[src/rtl/asm_deinterleaver.sv]
// asm_deinterleaver
//   Receive-side inverse of the ASM bit interleaver. Serial interleaved bits
//   are scattered into a two-bank ping-pong buffer at their natural-order
//   addresses. Each frame is then read back in natural order, one bit per
//   request. The permutation p(k) = (A*k + B) mod N is chosen by link_id,
//   which is sampled on the first bit of each frame.
// Ports
//   clk, rst    : clock and asynchronous active-high reset
//   link_id     : permutation select, sampled on bit 0 of a frame
//   din/din_vld : interleaved serial input
//   request     : read request, one natural-order bit per high cycle
//   dout/dout_vld : deinterleaved bit, one cycle after the request
//   frame_done  : pulses together with dout_vld of the last bit of a frame
//   overflow    : pulses one cycle after a din_vld that was dropped
//   busy        : at least one bank holds or is receiving frame data
module asm_deinterleaver #(
  parameter int ADDR_W = 8
) (
  input  logic       clk,
  input  logic       rst,
  input  logic [5:0] link_id,
  input  logic       din,
  input  logic       din_vld,
  input  logic       request,
  output logic       dout,
  output logic       dout_vld,
  output logic       frame_done,
  output logic       overflow,
  output logic       busy
);

  localparam int N = 2 ** ADDR_W;

  typedef enum logic [1:0] {EMPTY, FILLING, FULL, DRAINING} bank_st_t;

  bank_st_t          bank_st  [2];
  bank_st_t          bank_nxt [2];
  logic              wr_bank;
  logic              rd_bank;
  logic [ADDR_W-1:0] k;
  logic [ADDR_W-1:0] r;
  logic [ADDR_W-1:0] a_reg;
  logic [ADDR_W-1:0] addr_reg;
  logic              mem [2][N];

  logic [ADDR_W-1:0] a_id;
  logic [ADDR_W-1:0] b_id;
  logic [ADDR_W-1:0] cur_a;
  logic [ADDR_W-1:0] cur_addr;
  logic              wr_open;
  logic              wr_acc;
  logic              wr_last;
  logic              rd_ok;
  logic              rd_last;

  // A is forced odd so the map is a bijection; both are reduced mod N by truncation.
  assign a_id = ADDR_W'({link_id, 1'b1});
  assign b_id = ADDR_W'({link_id, 2'b00});

  // Bit 0 of a frame uses the live link_id. Later bits use the latched step.
  // This is why link_id changes mid-frame have no effect.
  assign cur_addr = (k == '0) ? b_id : addr_reg;
  assign cur_a    = (k == '0) ? a_id : a_reg;

  assign wr_open = (bank_st[wr_bank] == EMPTY) || (bank_st[wr_bank] == FILLING);
  assign wr_acc  = din_vld && wr_open;
  assign wr_last = wr_acc && (&k);
  assign rd_ok   = request && ((bank_st[rd_bank] == FULL) || (bank_st[rd_bank] == DRAINING));
  assign rd_last = rd_ok && (&r);

  // Bank state machine: next-state logic.
  // The write pointer only touches EMPTY or FILLING banks. The read pointer
  // only touches FULL or DRAINING banks. Both may therefore update in the
  // same cycle without conflict.
  always_comb begin
    for (int i = 0; i < 2; i++) begin
      bank_nxt[i] = bank_st[i];
      if (wr_acc && (wr_bank == 1'(i)))
        bank_nxt[i] = wr_last ? FULL : FILLING;
      if (rd_ok && (rd_bank == 1'(i)))
        bank_nxt[i] = rd_last ? EMPTY : DRAINING;
    end
  end

  // Bank state machine: outputs.
  always_comb begin
    busy = (bank_st[0] != EMPTY) || (bank_st[1] != EMPTY);
  end

  // Registered stage: bank states, pointers and the read-out register.
  always_ff @(posedge clk or posedge rst) begin
    if (rst) begin
      bank_st[0] <= EMPTY;
      bank_st[1] <= EMPTY;
      wr_bank    <= 1'b0;
      rd_bank    <= 1'b0;
      k          <= '0;
      r          <= '0;
      a_reg      <= '0;
      addr_reg   <= '0;
      dout       <= 1'b0;
      dout_vld   <= 1'b0;
      frame_done <= 1'b0;
      overflow   <= 1'b0;
    end else begin
      bank_st[0] <= bank_nxt[0];
      bank_st[1] <= bank_nxt[1];
      overflow   <= din_vld && !wr_open;
      dout_vld   <= rd_ok;
      frame_done <= rd_last;
      if (wr_acc) begin
        k        <= k + ADDR_W'(1);
        addr_reg <= cur_addr + cur_a;
        if (k == '0)
          a_reg <= a_id;
        if (wr_last)
          wr_bank <= ~wr_bank;
      end
      if (rd_ok) begin
        r    <= r + ADDR_W'(1);
        dout <= mem[rd_bank][r];
        if (rd_last)
          rd_bank <= ~rd_bank;
      end
    end
  end

  // Frame storage. It is not cleared on reset; bank states gate every access.
  always_ff @(posedge clk) begin
    if (wr_acc)
      mem[wr_bank][cur_addr] <= din;
  end

endmodule
[config.mk]
export PLATFORM = ihp-sg13g2
export DESIGN_NAME = asm_deinterleaver
export DESIGN_NICKNAME = d
export VERILOG_FILES = /design/src/rtl/asm_deinterleaver.sv
export SDC_FILE = /design/constraint.sdc
export NUM_CORES = 1
export LEC_CHECK = 0
export BUFFER_PORTS_ARGS = -buffer_cell sg13g2_buf_4
export CAP_MARGIN = 40
export CORE_ASPECT_RATIO = 1.1
export CORE_MARGIN = 24
export CORE_UTILIZATION = 63
export CTS_CLUSTER_SIZE = 8
export DETAILED_ROUTE_END_ITERATION = 16
export PLACE_DENSITY_LB_ADDON = 0.3
export SYNTH_ARGS = -nofsm -noshare
export SYNTH_HDL_FRONTEND = slang
export SYNTH_SLANG_ARGS = --single-unit
[constraint.sdc]
create_clock -name clk -period 1.96 [get_ports clk]
set_input_delay 0.392 -clock clk [delete_from_list [all_inputs] [get_ports clk]]
set_output_delay 0.392 -clock clk [all_outputs]
set_load 0.05 [all_outputs]
==> results of run 1 <==
-- path summary, 6_finish.rpt --
check | start | cells past startpoint | endpoint
worst max-delay path | k[1]$_DFFE_PP0P_ | 11 | mem[0][217]$_DFFE_PP_
worst min-delay path | din_vld | 2 | overflow$_DFF_PP0_
worst max register to register | k[1]$_DFFE_PP0P_ | 11 | mem[0][217]$_DFFE_PP_
worst min register to register | r[4]$_DFFE_PP0P_ | 1 | r[4]$_DFFE_PP0P_
max in group asynchronous | rst | 4 | a_reg[0]$_DFFE_PP0P_
min in group asynchronous | rst | 2 | frame_done$_DFF_PP0_
-- power by group --
part / internal (mW) / switching (mW) / total (mW)
combinational: 1.29 / 2.03 / 3.33
clock: 7.25 / 3.51 / 10.8
sequential: 15.4 / 0.108 / 15.5
total: 24.0 / 5.66 / 29.6
-- layer usage --
layer | wire [um] | global-route usage (%) | vias up
Metal3 | 44900 | 18.0 | 826
Metal1 | - | - | 10300
Metal4 | 7100 | 1.24 | 2
Metal2 | 58500 | 32.2 | 9947
Metal5 | 45 | 0 | -
-- cells by family (layout without fill, tap and decap cells) --
| family | Yosys count | in the layout |
|---|---|---|
| simple gates | 775 | 775 |
| mux | 689 | 689 |
| flops | 554 | 554 |
| buf+inv | 334 | 580 |
| compound gates | 171 | 171 |
| xor+xnor | 30 | 30 |
| other cells | 1 | 512 |
-- stage by stage --
stage	TNS, ns	power (mW)	hold slack (ns)	std cells	area (um2)
after floorplan	0	17.6	0.267	3065	56600
final	0	29.6	0.235	3311	62600
after global placement	-0.836	18.8	0.287	3202	57900
after detailed placement	-2.99	18.8	0.290	3202	57900
after global routing	-0.926	30.2	0.190	3311	62600
after CTS	0	29.5	0.194	3302	62400
-- repair_timing --
action	in CTS	in global routing
gates cloned	0	0
pin swaps	2	10
gates resized for setup	5	36
setup buffers	2	9
endpoints found under the setup margin	81	391
-- cells in the final DEF (no fill, tap or decap), types with 19 or more instances in the layout --
cell type,netlist,final
sg13g2_a21oi_1,32,31
sg13g2_dfrbpq_1,554,554
sg13g2_mux4_1,92,92
sg13g2_buf_2,125,111
sg13g2_buf_8,3,29
sg13g2_mux2_1,596,596
sg13g2_nand2_1,93,84
sg13g2_inv_1,33,33
sg13g2_buf_4,60,67
sg13g2_buf_1,113,242
sg13g2_nand3_1,32,32
sg13g2_tiehi,1,512
sg13g2_xnor2_1,19,19
sg13g2_a22oi_1,32,32
sg13g2_buf_16,0,98
sg13g2_nand2b_1,29,29
sg13g2_o21ai_1,55,55
sg13g2_and2_1,22,19
sg13g2_a221oi_1,45,45
sg13g2_nor2_1,538,536
-- layout make-up --
cell class	instances	area share [%]
clock buffer	98	7.10
inverter	33	0.287
multi-input combinational	1665	36.3
sequential	554	43.3
tie	512	5.93
timing repair buffer	449	7.06
==> metrics.csv, run 1 <==
metric;value;unit
outcome;complete, but fails checks;
failing checks;max-fanout violations;
routability congestion estimate;0.487;
max FFs per register;512;
Final setup violation count;0;
final worst slack;0.0362;ns
placeable core region;0.0824;mm2
nature of the critical path startpoint;flip-flop;
Well-Tap Cells;0;
total overflow reported by the global router;0;
Setup Slack @ Placement;-0.107;ns
area used by sequential logic in the layout;0.0271;mm2
routed via count divided by cell count;6.37;
Most used DFF post-synth;sg13g2_dfrbpq_1;
Crit path arrival time;2.13;ns
top cells by area in the synthesized netlist;sg13g2_dfrbpq_1 (51%), sg13g2_mux2_1 (20%), sg13g2_nor2_1 (7.4%), sg13g2_mux4_1 (6.6%), sg13g2_buf_2 (2.1%);
signed area change from the synthesized netlist to the final layout;18.4;%
number of max-fanout violations in the final report;1;
netlist area before placement;0.0529;mm2
measured slew at the worst slew-check pin;0.374;ns
max-slew violation total from the final report;0;
clock slew at the register clock pins of the worst setup and hold paths;0.02;ns
via count;21100;
vertical die dimension;352;um
detailed-placement wirelength estimate;82400;um
count of input and output buffers;15;
post-synthesis simple-gate area fraction;11.4;%
share of synthesized area spent on multiplexers;27.1;%
static power due to leakage;1680;nW
fraction of final layout cells sized beyond drive strength 1;10.1;%
number of buffers added by the clock tree synthesis step;87;
Core Util, Final;76.0;%
Rel. slew slack;85.1;%
antenna violations before repair;0;
post-synthesis sequential area ratio;51.3;%
worst hold-check path type;primary input to flip-flop;
CP Data Required Time;2.17;ns
top-count cell post-synth;sg13g2_mux2_1;
buffers plus inverters on the worst setup path;4;
clock root buffer;sg13g2_buf_16;
XOR/XNOR Fraction of Synth Area;0.823;%
register bit count reported by yosys;554;
Antenna Violating Nets Remaining;0;
maximum vdd drop;17.7;mV
die area;0.114;mm2
number of buffers on the longest clock path;3;
Initial Util;64.2;%
Max stage delay on crit path;0.25;ns
# hold bufs at CTS;0;
number of global-route vias before repair;21600;
crit path max-delay cell type;sg13g2_buf_1;
number of fill cells;3154;
Die X;324;um
number of rows created at floorplan;79;
Starting DRT DRC Count;1404;
total power per unit cell area;473;mW/mm2
cell type group with the largest total delay on the critical path;buffers and inverters;
cell-by-cell trace of the critical path;nor4_2 -> nand2_2 -> buf_8 -> buf_1 -> nand3_1 -> o21ai_1 -> buf_2 -> nand2_1 -> buf_1 -> nor2_1 -> mux2_1;
clock latency on the worst-skew pair;0.33;ns
synthesized netlist cell count;2554;
Inserted Diodes;0;
distinct cell type count after synthesis;35;
share of the synthesized area in compound gates (AO/OA/AOI/OAI);3.55;%
residual DRC count;0;
final-stage net count;3313;
DRT Pass-1 Iters;5;
total number of clock tree sinks;554;
H-Tree Level Count;4;
average routed wire per standard cell;33.4;um
count of synthesis-stage warnings from yosys;1;
fin crit period;1.92;ns
area of the multi-input gates;0.0227;mm2
worst-case register-to-register setup slack;0.04;ns
syn_area_per_cell;20.7;um2
maximum fanout encountered on the critical timing path;8;
cell repeated most along the worst path;sg13g2_buf_1;
final clock skew;0.0101;ns
first-pass GRT wire length;166000;um
number of top-level design ports;16;
Max Cap Viol;0;
CTS tree;done;
top achievable clock speed;0.520;GHz
final wirelength;111000;um
setup repair after global routing missed its margin;true;
most area-hungry cell type in the Yosys netlist;sg13g2_dfrbpq_1;
dominant combinational cell family by area after synthesis;multiplexers;
global-route total usage across every layer;12.4;%
most common library cells after synthesis;sg13g2_mux2_1 (596), sg13g2_dfrbpq_1 (554), sg13g2_nor2_1 (538);
endpoint kind of the worst setup timing path;flip-flop;
area share of the leading cell type in the synthesized netlist;51.3;%
pin count of the biggest net entering global routing;17;
Largest Register;mem;
type of the setup path with the least slack;flip-flop to flip-flop;
endpoints failing hold;0;
final worst-path cycle share;98.2;%
No activity file was read; power rests on OpenSTA's default activity.
==> inputs of run 2 (changes only) <==
Settings changed: BUFFER_PORTS_ARGS -buffer_cell sg13g2_buf_4 to default, DONT_BUFFER_PORTS from default to 1.
==> run 2 against run 1 <==
Net effect:
- clock power barely moved
- critical path depth grew 2
- highest routed layer unchanged
- the flow still finishes with violations (max-fanout violations)
- critical endpoint is now mem[1][216]$_DFFE_PP_
- die area unchanged
==> metrics.csv, run 2 (synthesized netlist as in run 1, its figures left out) <==
metric;value;unit
capture point of the worst reg-to-reg path;mem[1][216]$_DFFE_PP_;
DRT Pass-1 Iters;5;
worst hold-check path type;primary input to flip-flop;
startpoint of the worst hold path;din_vld;
number of rows created at floorplan;79;
Worst R2R Path Depth;13;
total power per unit cell area;475;mW/mm2
Final setup violation count;0;
via count;20400;
H-Tree Level Count;4;
max-slew violation total from the final report;0;
final clock skew;0.00842;ns
setup repair after global routing missed its margin;true;
number of fill cells;3134;
commonest non-fill, non-tap cell in the layout;sg13g2_mux2_1;
final worst-path cycle share;97.3;%
global-route total usage across every layer;11.8;%
clock slew at the register clock pins of the worst setup and hold paths;0.02;ns
fin crit period;1.91;ns
post-placement cell area;0.0571;mm2
CTS tree;done;
CP Data Required Time;2.15;ns
Setup Slack @ Placement;-0.153;ns
worst flop-to-flop path startpoint;k[1]$_DFFE_PP0P_;
Rel. slew slack;66.0;%
number of buffers added by the clock tree synthesis step;87;
worst-case register-to-register setup slack;0.05;ns
Largest Register;mem;
average routed wire per standard cell;32.5;um
static power due to leakage;1730;nW
count of input and output buffers;0;
placeable core region;0.0824;mm2
final design area excluding fillers;0.0619;mm2
Antenna Violating Nets Remaining;0;
final-layout setup total negative slack;0;ns
max FFs per register;512;
maximum vdd drop;11.4;mV
commonest cells after routing, fill and taps aside;sg13g2_mux2_1 (596), sg13g2_dfrbpq_1 (552), sg13g2_nor2_1 (535), sg13g2_tiehi (512), sg13g2_buf_1 (173);
detailed-placement wirelength estimate;75500;um
# hold bufs at CTS;0;
final-stage net count;3222;
worst hold endpoint;overflow$_DFF_PP0_;
failing checks;max-fanout violations;
maximum fanout encountered on the critical timing path;8;
outcome;complete, but fails checks;
Crit path arrival time;2.10;ns
Initial Util;64.2;%
number of max-fanout violations in the final report;1;
number of buffers on the longest clock path;3;
number of global-route vias before repair;21000;
number of top-level design ports;16;
measured slew at the worst slew-check pin;0.853;ns
first-pass GRT wire length;158000;um
final wirelength;105000;um
clock root buffer;sg13g2_buf_16;
routability congestion estimate;0.477;
Max Cap Viol;0;
endpoints failing hold;0;
die area;0.114;mm2
nature of the critical path startpoint;flip-flop;
Well-Tap Cells;0;
WHS Path Cells;1;
total overflow reported by the global router;0;
top achievable clock speed;0.525;GHz
pin count of the biggest net entering global routing;513;
Starting DRT DRC Count;1288;
fraction of final layout cells sized beyond drive strength 1;10.0;%
final worst slack;0.0539;ns
signed area change from the synthesized netlist to the final layout;17.0;%
routed via count divided by cell count;6.33;
vertical die dimension;352;um
antenna violations before repair;0;
clock latency on the worst-skew pair;0.32;ns
total number of clock tree sinks;554;
endpoint kind of the worst setup timing path;flip-flop;
residual DRC count;0;
Inserted Diodes;0;
final hold slack;0.152;ns
type of the setup path with the least slack;flip-flop to flip-flop;
Die X;324;um
[run 2: changes by cell type in the layout (fill, tap and decap cells not counted), moves of 2 or more]
cell             before  now
sg13g2_buf_1        242  173
sg13g2_buf_8         29   25
sg13g2_dfrbpq_2       0    2
sg13g2_dfrbpq_1     554  552
sg13g2_buf_2        111   95
sg13g2_buf_4         67   65
[run 2: final cells by class]
class                           count  area (um2)  area share, %
Tie cell                          512        3720           6.00
Clock buffer                       98        4450           7.18
Inverter                           33         180          0.290
Timing Repair Buffer              358        3650           5.90
Multi-Input combinational cell   1665       22800           36.8
Sequential cell                   554       27100           43.9
[run 2: what timing repair did]
| action | in CTS | in global routing |
|---|---|---|
| setup endpoints to repair | 244 | 443 |
| pin swaps | 1 | 19 |
| resized for setup | 6 | 53 |
| setup buffers | 3 | 15 |
[run 2: stage by stage]
stage	std cells	utilization, %	power [mW]
final	3220	75.1	29.4
after floorplan	3065	-	17.6
after CTS	3205	74.7	29.2
after global routing	3220	75.1	30.0
after global placement	3104	69.3	18.5
after detailed placement	3104	69.3	18.6
[run 2: power breakdown]
part / internal [mW] / total [mW] / switching [mW]
Combinational: 1.19 / 3.10 / 1.90
Sequential: 15.4 / 15.5 / 0.113
Clock: 7.25 / 10.8 / 3.50
[run 2: how the worst max path moves through the flow]
stage                     startpoint                 endpoint  slack (ns)  cells after the start
floorplan                 link_id[0]  addr_reg[7]$_DFFE_PP0P_        0.21                     10
global placement    k[0]$_DFFE_PP0P_     mem[1][81]$_DFFE_PP_       -0.09                     11
detailed placement  k[4]$_DFFE_PP0P_     mem[1][80]$_DFFE_PP_       -0.15                     11
CTS                 k[4]$_DFFE_PP0P_     mem[0][99]$_DFFE_PP_        0.01                     11
global route        k[0]$_DFFE_PP0P_  addr_reg[7]$_DFFE_PP0P_       -0.06                     11
finish              k[1]$_DFFE_PP0P_    mem[1][216]$_DFFE_PP_        0.05                     13
[run 2: critical path, cell delays in order, from the launching register on]
cell	delay [ns]
sg13g2_dfrbpq_1	0.21
sg13g2_nor4_2	0.19
sg13g2_nand2_2	0.10
sg13g2_buf_4	0.09
sg13g2_buf_2	0.11
sg13g2_nand2_2	0.07
sg13g2_nand2_2	0.09
sg13g2_nor2_2	0.17
sg13g2_buf_2	0.13
sg13g2_nand2_2	0.06
sg13g2_buf_4	0.12
sg13g2_buf_1	0.10
sg13g2_nor2_1	0.10
sg13g2_mux2_1	0.21
[run 2: layer usage]
layer   GRT usage (%)  routed length, um  vias to the layer above
Metal1              -                  -                    10100
Metal2           30.8              56000                     9534
Metal3           17.3              43100                      714
Metal4          0.533               5420                       11
Metal5              0                123                        -
==> inputs of run 3 (changes only) <==
Settings changed: BUFFER_PORTS_ARGS from default to -buffer_cell sg13g2_buf_4, DONT_BUFFER_PORTS 1 to default, PLACE_DENSITY from default to 0.83, PLACE_DENSITY_LB_ADDON 0.3 to default.
==> run 3 against run 2 <==
Net effect:
- the flow still finishes with violations (max-fanout violations)
- sequential share of layout area is 0.47 points lower
- combinational power is 7.1% higher
- power is 0.83% higher
- critical path type unchanged
- largest cell class unchanged
- highest routed layer unchanged
==> metrics.csv, run 3 (synthesized netlist as in run 1, its figures left out) <==
metric;value;unit
Worst setup endpoint;dout$_DFFE_PP0P_;
residual DRC count;0;
first-pass GRT wire length;166000;um
maximum fanout encountered on the critical timing path;7;
number of max-fanout violations in the final report;1;
buffers plus inverters on the worst setup path;2;
measured slew at the worst slew-check pin;0.423;ns
max-slew violation total from the final report;0;
clock latency on the worst-skew pair;0.33;ns
antenna violations before repair;0;
capture point of the worst reg-to-reg path;dout$_DFFE_PP0P_;
part of the total power dissipated in the clock network;36.4;%
total power per unit cell area;474;mW/mm2
routed via count divided by cell count;6.46;
outcome;complete, but fails checks;
total number of clock tree sinks;554;
Largest Register;mem;
count of input and output buffers;15;
clock slew at the register clock pins of the worst setup and hold paths;0.02;ns
switching share of power;19.3;%
number of rows created at floorplan;79;
crit path max-delay cell type;sg13g2_a221oi_1;
worst setup path start;r[0]$_DFFE_PP0P_;
Well-Tap Cells;0;
Max Cap Viol;0;
H-Tree Level Count;4;
final worst-path cycle share;94.9;%
CTS tree;done;
commonest non-fill, non-tap cell in the layout;sg13g2_mux2_1;
placeable core region;0.0824;mm2
total power consumption of the routed design;29.6;mW
fin crit period;1.86;ns
clock root buffer;sg13g2_buf_16;
detailed-placement wirelength estimate;81600;um
nature of the critical path startpoint;flip-flop;
Final setup violation count;0;
Rel. slew slack;83.1;%
register share of total power;52.4;%
logic depth of the worst path, buffers included;11;
final-stage net count;3326;
Max stage delay on crit path;0.28;ns
cell-by-cell trace of the critical path;buf_4 -> buf_2 -> mux4_1 -> or2_1 -> o21ai_1 -> a221oi_1 -> a21oi_1 -> a221oi_1 -> o21ai_1 -> and3_1 -> a22oi_1;
Crit path arrival time;2.07;ns
Int Pwr;23.9;mW
Metal4 wirelength from detailed routing;6430;um
final hold slack;0.224;ns
endpoints failing hold;0;
CP Data Required Time;2.17;ns
pin count of the biggest net entering global routing;17;
Worst R2R Path Depth;11;
worst hold-check path type;primary input to flip-flop;
vertical die dimension;352;um
wire length on Metal3;45100;um
Comb power frac;11.2;%
failing checks;max-fanout violations;
global-route total usage across every layer;12.4;%
Inserted Diodes;0;
signed area change from the synthesized netlist to the final layout;18.3;%
final wirelength;111000;um
DRT Pass-1 Iters;5;
final clock skew;0.0121;ns
worst-case register-to-register setup slack;0.1;ns
# hold bufs at CTS;0;
fraction of final layout cells sized beyond drive strength 1;9.51;%
cell type group with the largest total delay on the critical path;compound AO/OA/AOI/OAI gates;
via count;21500;
worst flop-to-flop path startpoint;r[0]$_DFFE_PP0P_;
Setup Slack @ Placement;-0.0768;ns
number of buffers added by the clock tree synthesis step;87;
type of the setup path with the least slack;flip-flop to flip-flop;
die area;0.114;mm2
average routed wire per standard cell;33.3;um
total overflow reported by the global router;0;
Starting DRT DRC Count;1463;
detailed-routing wirelength on Metal2;58800;um
Antenna Violating Nets Remaining;0;
max FFs per register;512;
switching pwr;5.71;mW
number of global-route vias before repair;21700;
static power due to leakage;1690;nW
commonest cells after routing, fill and taps aside;sg13g2_mux2_1 (596), sg13g2_dfrbpq_1 (553), sg13g2_nor2_1 (534), sg13g2_tiehi (512), sg13g2_buf_1 (280);
final-layout setup total negative slack;0;ns
Initial Util;64.2;%
top achievable clock speed;0.537;GHz
endpoint kind of the worst setup timing path;flip-flop;
maximum vdd drop;9.89;mV
number of buffers on the longest clock path;3;
Die X;324;um
final worst slack;0.0994;ns
number of top-level design ports;16;
routability congestion estimate;0.506;
-- run 3: cell count changes in the layout (fill, tap and decap cells not counted), moves of 2 or more --
cell,previous run,this run
sg13g2_buf_2,95,99
sg13g2_buf_4,65,62
sg13g2_buf_8,25,21
sg13g2_buf_1,173,280
sg13g2_a21o_1,5,7
sg13g2_a21o_2,2,0
-- run 3: worst reg2reg max path, stage delays in order (launching register included) --
cell	delay, ns
sg13g2_dfrbpq_1	0.26
sg13g2_buf_4	0.18
sg13g2_buf_2	0.18
sg13g2_mux4_1	0.14
sg13g2_or2_1	0.09
sg13g2_o21ai_1	0.06
sg13g2_a221oi_1	0.28
sg13g2_a21oi_1	0.10
sg13g2_a221oi_1	0.18
sg13g2_o21ai_1	0.10
sg13g2_and3_1	0.10
sg13g2_a22oi_1	0.06
-- run 3: what timing repair did --
action / CTS / global route
endpoints found under the setup margin: 17 / 435
gates resized for setup: 1 / 49
pin swaps: 1 / 17
setup buffers: 1 / 22
-- run 3: cell type report --
type,count,area [um2]
inverter,33,181
timing repair buffer,462,4330
sequential,554,27100
fill,3117,19900
tie,512,3720
clock buffer,98,4450
multi-input combinational,1665,22700
-- run 3: worst min-delay path by stage --
stage                                     from              endpoint  slack (ns)  cells past startpoint
after global routing                   din_vld    overflow$_DFF_PP0_        0.13                      2
after floorplan           a_reg[7]$_DFFE_PP0P_  a_reg[7]$_DFFE_PP0P_        0.27                      1
after CTS                              din_vld    overflow$_DFF_PP0_        0.18                      2
after detailed placement  a_reg[7]$_DFFE_PP0P_  a_reg[7]$_DFFE_PP0P_        0.29                      1
final                                  din_vld    overflow$_DFF_PP0_        0.22                      2
after global placement        k[2]$_DFFE_PP0P_      k[2]$_DFFE_PP0P_        0.29                      1
-- run 3: layer usage --
layer	global-route usage (%)	share of wire, %
Metal2	32.6	53
Metal3	17.9	41
Metal4	0.741	5.8
Metal5	0.0326	0.23
-- run 3: stage by stage --
stage	area (um2)	utilization, %	std cells
2_1_floorplan	56600	-	3065
3_3_place_gp	57700	70.0	3203
3_5_place_dp	57700	70.0	3203
4_1_cts	62200	75.4	3302
5_1_grt	62600	75.9	3324
6_report	62600	75.9	3324
-- run 3: power groups by stage --
| stage | registers, mW | logic [mW] | clock network [mW] |
|---|---|---|---|
| final | 15.5 | 3.32 | 10.8 |
| after floorplan | 15.6 | 2.06 | 0 |
| after detailed placement | 15.6 | 3.14 | 0 |
| after CTS | 15.5 | 3.18 | 10.8 |
| after global placement | 15.6 | 3.10 | 0 |
| after global routing | 15.5 | 3.51 | 11.2 |
